`src/rtl/video_timing.sv`:
```
// -----------------------------------------------------------------------------
// video_timing
// Raster timing generator for the pixel-colour stage. A clock divider produces
// a one-clock pixel_en strobe every CLOCK_DIV system clocks; on each strobe the
// horizontal/vertical scan counters advance one pixel. Sync, blank and the
// line/frame strobes are decoded combinationally from the counter registers, so
// they are valid for the whole pixel period that follows a pixel_en clock.
//
// Ports
//   clock        in   1  system clock, all state on rising edge
//   reset_       in   1  asynchronous reset, active low
//   run          in   1  1 = timing advances, 0 = all state frozen
//   pixel_en     out  1  one-clock strobe per pixel
//   video_x      out  9  horizontal position, 0..H_TOTAL-1
//   video_y      out  9  vertical position, 0..V_TOTAL-1
//   hsync_       out  1  horizontal sync, active low
//   vsync_       out  1  vertical sync, active low
//   blank        out  1  high outside the visible area
//   line_start   out  1  pixel_en at video_x == 0
//   frame_start  out  1  pixel_en at video_x == 0 and video_y == 0
//   frame_count  out  8  frames completed, wraps 255 -> 0
// -----------------------------------------------------------------------------
module video_timing #(
   parameter int unsigned CLOCK_DIV = 32'd2,
   parameter int unsigned H_ACTIVE  = 32'd320,
   parameter int unsigned H_FRONT   = 32'd16,
   parameter int unsigned H_SYNC    = 32'd32,
   parameter int unsigned H_BACK    = 32'd48,
   parameter int unsigned V_ACTIVE  = 32'd240,
   parameter int unsigned V_FRONT   = 32'd4,
   parameter int unsigned V_SYNC    = 32'd4,
   parameter int unsigned V_BACK    = 32'd16
) (
   input  logic       clock,
   input  logic       reset_,
   input  logic       run,
   output logic       pixel_en,
   output logic [8:0] video_x,
   output logic [8:0] video_y,
   output logic       hsync_,
   output logic       vsync_,
   output logic       blank,
   output logic       line_start,
   output logic       frame_start,
   output logic [7:0] frame_count
);

   localparam int unsigned H_TOTAL = H_ACTIVE + H_FRONT + H_SYNC + H_BACK;
   localparam int unsigned V_TOTAL = V_ACTIVE + V_FRONT + V_SYNC + V_BACK;

   // Reject geometries the 9-bit counters or 4-bit divider cannot represent.
   if (CLOCK_DIV == 32'd0 || CLOCK_DIV > 32'd16 ||
       H_ACTIVE == 32'd0 || H_FRONT == 32'd0 || H_SYNC == 32'd0 || H_BACK == 32'd0 ||
       V_ACTIVE == 32'd0 || V_FRONT == 32'd0 || V_SYNC == 32'd0 || V_BACK == 32'd0 ||
       H_TOTAL > 32'd512 || V_TOTAL > 32'd512) begin : g_bad_cfg
      $fatal(1, "video_timing: illegal timing parameters");
   end

   localparam logic [3:0] DIV_LAST = 4'(CLOCK_DIV - 32'd1);
   localparam logic [8:0] H_LAST   = 9'(H_TOTAL - 32'd1);
   localparam logic [8:0] V_LAST   = 9'(V_TOTAL - 32'd1);
   localparam logic [8:0] H_VIS    = 9'(H_ACTIVE);
   localparam logic [8:0] V_VIS    = 9'(V_ACTIVE);
   localparam logic [8:0] HS_START = 9'(H_ACTIVE + H_FRONT);
   localparam logic [8:0] HS_END   = 9'(H_ACTIVE + H_FRONT + H_SYNC);
   localparam logic [8:0] VS_START = 9'(V_ACTIVE + V_FRONT);
   localparam logic [8:0] VS_END   = 9'(V_ACTIVE + V_FRONT + V_SYNC);

   logic [3:0] div_r;
   logic [8:0] x_r;
   logic [8:0] y_r;
   logic [7:0] frame_cnt_r;
   logic       pixel_en_s;
   logic       hsync_n_s;
   logic       vsync_n_s;
   logic       blank_s;
   logic       line_start_s;
   logic       frame_start_s;

   // The strobe is decoded from the divider so the first pixel after reset
   // release is issued with no wait.
   assign pixel_en_s = run & (div_r == 4'd0);

   // Pixel clock divider: counts only while running so a pause loses no pixel.
   always_ff @(posedge clock or negedge reset_) begin
      if (!reset_) begin
         div_r <= 4'd0;
      end else if (run) begin
         if (div_r == DIV_LAST) begin
            div_r <= 4'd0;
         end else begin
            div_r <= div_r + 4'd1;
         end
      end
   end

   // Scan position and frame counter, advanced once per pixel strobe.
   always_ff @(posedge clock or negedge reset_) begin
      if (!reset_) begin
         x_r         <= 9'd0;
         y_r         <= 9'd0;
         frame_cnt_r <= 8'd0;
      end else if (pixel_en_s) begin
         if (x_r == H_LAST) begin
            x_r <= 9'd0;
            if (y_r == V_LAST) begin
               y_r         <= 9'd0;
               frame_cnt_r <= frame_cnt_r + 8'd1;
            end else begin
               y_r <= y_r + 9'd1;
            end
         end else begin
            x_r <= x_r + 9'd1;
         end
      end
   end

   // Sync, blank and strobe decode from the counter registers.
   always_comb begin
      hsync_n_s     = 1'b1;
      vsync_n_s     = 1'b1;
      blank_s       = 1'b0;
      line_start_s  = 1'b0;
      frame_start_s = 1'b0;

      if (x_r >= HS_START && x_r < HS_END) begin
         hsync_n_s = 1'b0;
      end else begin
         hsync_n_s = 1'b1;
      end

      if (y_r >= VS_START && y_r < VS_END) begin
         vsync_n_s = 1'b0;
      end else begin
         vsync_n_s = 1'b1;
      end

      if (x_r >= H_VIS || y_r >= V_VIS) begin
         blank_s = 1'b1;
      end else begin
         blank_s = 1'b0;
      end

      if (pixel_en_s && x_r == 9'd0) begin
         line_start_s  = 1'b1;
         frame_start_s = (y_r == 9'd0);
      end else begin
         line_start_s  = 1'b0;
         frame_start_s = 1'b0;
      end
   end

   assign pixel_en    = pixel_en_s;
   assign video_x     = x_r;
   assign video_y     = y_r;
   assign hsync_      = hsync_n_s;
   assign vsync_      = vsync_n_s;
   assign blank       = blank_s;
   assign line_start  = line_start_s;
   assign frame_start = frame_start_s;
   assign frame_count = frame_cnt_r;

endmodule

```
`config.mk`:
```
export PLATFORM = ihp-sg13g2
export DESIGN_NAME = video_timing
export DESIGN_NICKNAME = d
export VERILOG_FILES = /design/src/rtl/video_timing.sv
export SDC_FILE = /design/constraint.sdc
export NUM_CORES = 1
export LEC_CHECK = 0
export BUFFER_PORTS_ARGS = -buffer_cell sg13g2_buf_2
export CORE_ASPECT_RATIO = 1.2
export CORE_MARGIN = 17
export CORE_UTILIZATION = 45
export CTS_CLUSTER_DIAMETER = 80
export DETAILED_ROUTE_END_ITERATION = 10
export GPL_TIMING_DRIVEN = 0
export PLACE_DENSITY_LB_ADDON = 0.1
export SLEW_MARGIN = 20
export SYNTH_ARGS = -nofsm -noshare
export SYNTH_HDL_FRONTEND = slang
export SYNTH_SLANG_ARGS = --single-unit
```
`constraint.sdc`:
```
create_clock -name clock -period 1.65 [get_ports clock]
set_clock_uncertainty 0.05 [all_clocks]
set_input_delay 0.33 -clock clock [delete_from_list [all_inputs] [get_ports clock]]
set_output_delay 0.33 -clock clock [all_outputs]
set_load 0.01 [all_outputs]
```
==> run metrics <==
outcome=finished, final reports clean; IO Port Bufs=34; # rows=21; CP Data Required Time=1.27 ns; DR WL Metal3=2250 um; Post-Route WL=approximately 5000 um; top-area cell type share of the netlist area=0.549; most common cell in the netlist=dfrbpq_1; # hold bufs at CTS=0; Root Driver=buf_4; first-pass GRT wire length=7980 um; post-detail-place hpwl=3670 um; pwr dens=547 nW/um^2; Mapped Nets=151; Hold Path Origin=run; Post-DRT Antenna Nets=0; Worst-Skew Late Latency=roughly 0.22 ns; CP endpoint kind=output pin; Remaining DRCs=0; Comb power frac=0.130; Placer Congestion=0.511; Slew Limit Fails=0; Commonest cells post-synth=30 x dfrbpq_1, 14 x nand3_1, 14 x xnor2_1, 11 x inv_1, 11 x xor2_1; Peak supply drop=slightly below 6 mV; leakage=~160 nW; Synth area leaders=dfrbpq_1 55%, xnor2_1 7.6%, xor2_1 6.0%, nand3_1 4.7%, nand4_1 3.3%; Detailed Route Iter0 Violations=98; n_diodes=0; Worst-path clk slew=0.04 ns; Psw=0.365 mW; nets=211; setup TNS=0 ns; grt ovf=0; largest net degree at the start of global routing=9; DR pass1 iterations=4; r2r endpoint=frame_count[7]; die area=12400 um^2; unrepaired setup endpoints after global routing=yes; yosys warns=1; relative slew slack=0.852; final hold vios=0; I/O Pins=35; via/cell ratio=6.05; Global Route Usage Sum=0.0602; Final period util=0.967; WL/cell=24.0 um; Worst R2R Setup Slack=0.13 ns; cts bufs inserted=9; Initial Util=0.481; Metal4 Wirelength=126 um; DR vias=1259; synthesized netlist cell count=between 100 and 150; reg2reg start=video_x[6]; Worst Max-Slew Pin Slew=0.370 ns; leading register cell type out of synthesis=dfrbpq_1; Clock power frac=0.208; CP Max Fanout=8; Netlist Area Pre-Place=~2700 um^2; Syn Area/Cell=approximately 18 um^2; Worst Hold Class=in -> reg; vias in the first global route=approximately 1200; Sw Share=0.203; CTS Sinks=30; n_taps=0; Clock Tree Buf Depth=2; max_cap viols=0; Synth area leader=dfrbpq_1; max-fanout violation count=0; Final Critical Period=around 1.6 ns; Place WS=-0.114 ns; share of cells above drive strength 1=0.255; Synth-to-Final Area Change=22.8%; Core Area=5560 um^2; antenna violations before repair=0; fin worst setup slack=approximately 0.055 ns; Synth cell types=22; Hold Crit Depth=2; sequential cell area=1470 um^2; Die W=104 um; crit path DAT=1.22 ns; Seq/Total Area, Yosys=0.549; area taken by multi-input logic gates=1160 um^2; Crit Path Class=reg -> out; wl on Metal2=2610 um; fillers=307; FMAX=627 MHz; Worst R2R Path Depth=7; endpoints failing setup=0; Cell Int Power=1.43 mW; Flop pwr share=0.662; CTS tree=built; crit start category=register; H-tree lvl count=3; register bit total from synthesis=30; Hold Path End=div_r[0]; Die Y=118 um
==> worst max path at each step <==
| stage | startpoint | end | slack, ns | cells past startpoint |
|---|---|---|---|---|
| after floorplan | run | frame_start | 0.05 | 5 |
| after CTS | div_r[2] | frame_count[7] | 0.03 | 5 |
| after global placement | run | frame_start | -0.11 | 7 |
| final | video_x[6] | frame_start | 0.05 | 6 |
| after detailed placement | run | frame_start | -0.11 | 7 |
| after global routing | video_x[6] | frame_start | -0.05 | 6 |
==> power groups by stage <==
stage | Combinational (mW) | Clock (mW) | Sequential [mW]
global placement | 0.196 | 0 | 1.19
CTS | 0.216 | 0.384 | 1.19
global route | 0.258 | 0.421 | 1.20
detailed placement | 0.212 | 0 | 1.20
finish | 0.233 | 0.374 | 1.19
floorplan | 0.110 | 0 | 1.19
==> timing repair <==
item,CTS,global route
pin swaps,1,4
setup buffers,1,6
cloned,0,0
hold endpoints to repair,0,0
resized for setup,2,5
setup endpoints to repair,2,9
==> logic make-up (layout without fill, tap and decap cells) <==
logic type	after synthesis	in the layout	synth area share
compound gates	5	5	0.0169
xor+xnor	25	25	0.136
buf+inv	15	75	0.0332
flops	30	30	0.549
simple gates	73	73	0.265
==> metal layers <==
layer / track usage / up-vias / share of wire
Metal5: 0 / - / 0
Metal4: 0 / 0 / 0.025
Metal3: 0.0906 / 31 / 0.45
Metal2: 0.158 / 566 / 0.52
Metal1: - / 662 / -
==> final cells by class <==
class	instances	area share
Clock buffer	9	0.0398
Multi-Input combinational cell	103	0.352
Timing Repair Buffer	49	0.129
Clock inverter	2	0.00331
Inverter	11	0.0182
Buffer	4	0.00883
Sequential cell	30	0.448
==> layout by cell type (no fill, tap or decap), drive strengths merged <==
master,count
nor3,8
and2,4
or3,2
nand3,14
nand2b,2
or2,1
inv,13
dfrbpq,30
xor2,11
nor2,8
nor2b,2
o21ai,5
or4,1
nand2,10
buf,62
nand4,8
and4,3
nand3b,1
nor4,9
xnor2,14
==> through the flow <==
stage | hold slack (ns) | cells | power [mW] | utilization | area [um^2]
floorplan | 0.208 | 148 | 1.30 | - | 2680
global placement | 0.216 | 182 | 1.39 | 0.537 | 2980
detailed placement | 0.231 | 190 | 1.41 | 0.547 | 3040
CTS | 0.212 | 202 | 1.79 | 0.577 | 3210
global route | 0.203 | 208 | 1.88 | 0.591 | 3290
finish | 0.218 | 208 | 1.80 | 0.591 | 3290
==> sequential cells by signal (all words and copies together) (netlist names) <==
signal,cells
div_r,4
video_x,9
frame_count,8
video_y,9
==> critical path, cell delays in order (launching register included) <==
cell,delay [ns]
dfrbpq_1,0.18
buf_1,0.15
nor2_2,0.11
nand3_1,0.11
nor4_2,0.18
and4_1,0.17
buf_2,0.09
No activity file was read; power rests on OpenSTA's default activity.
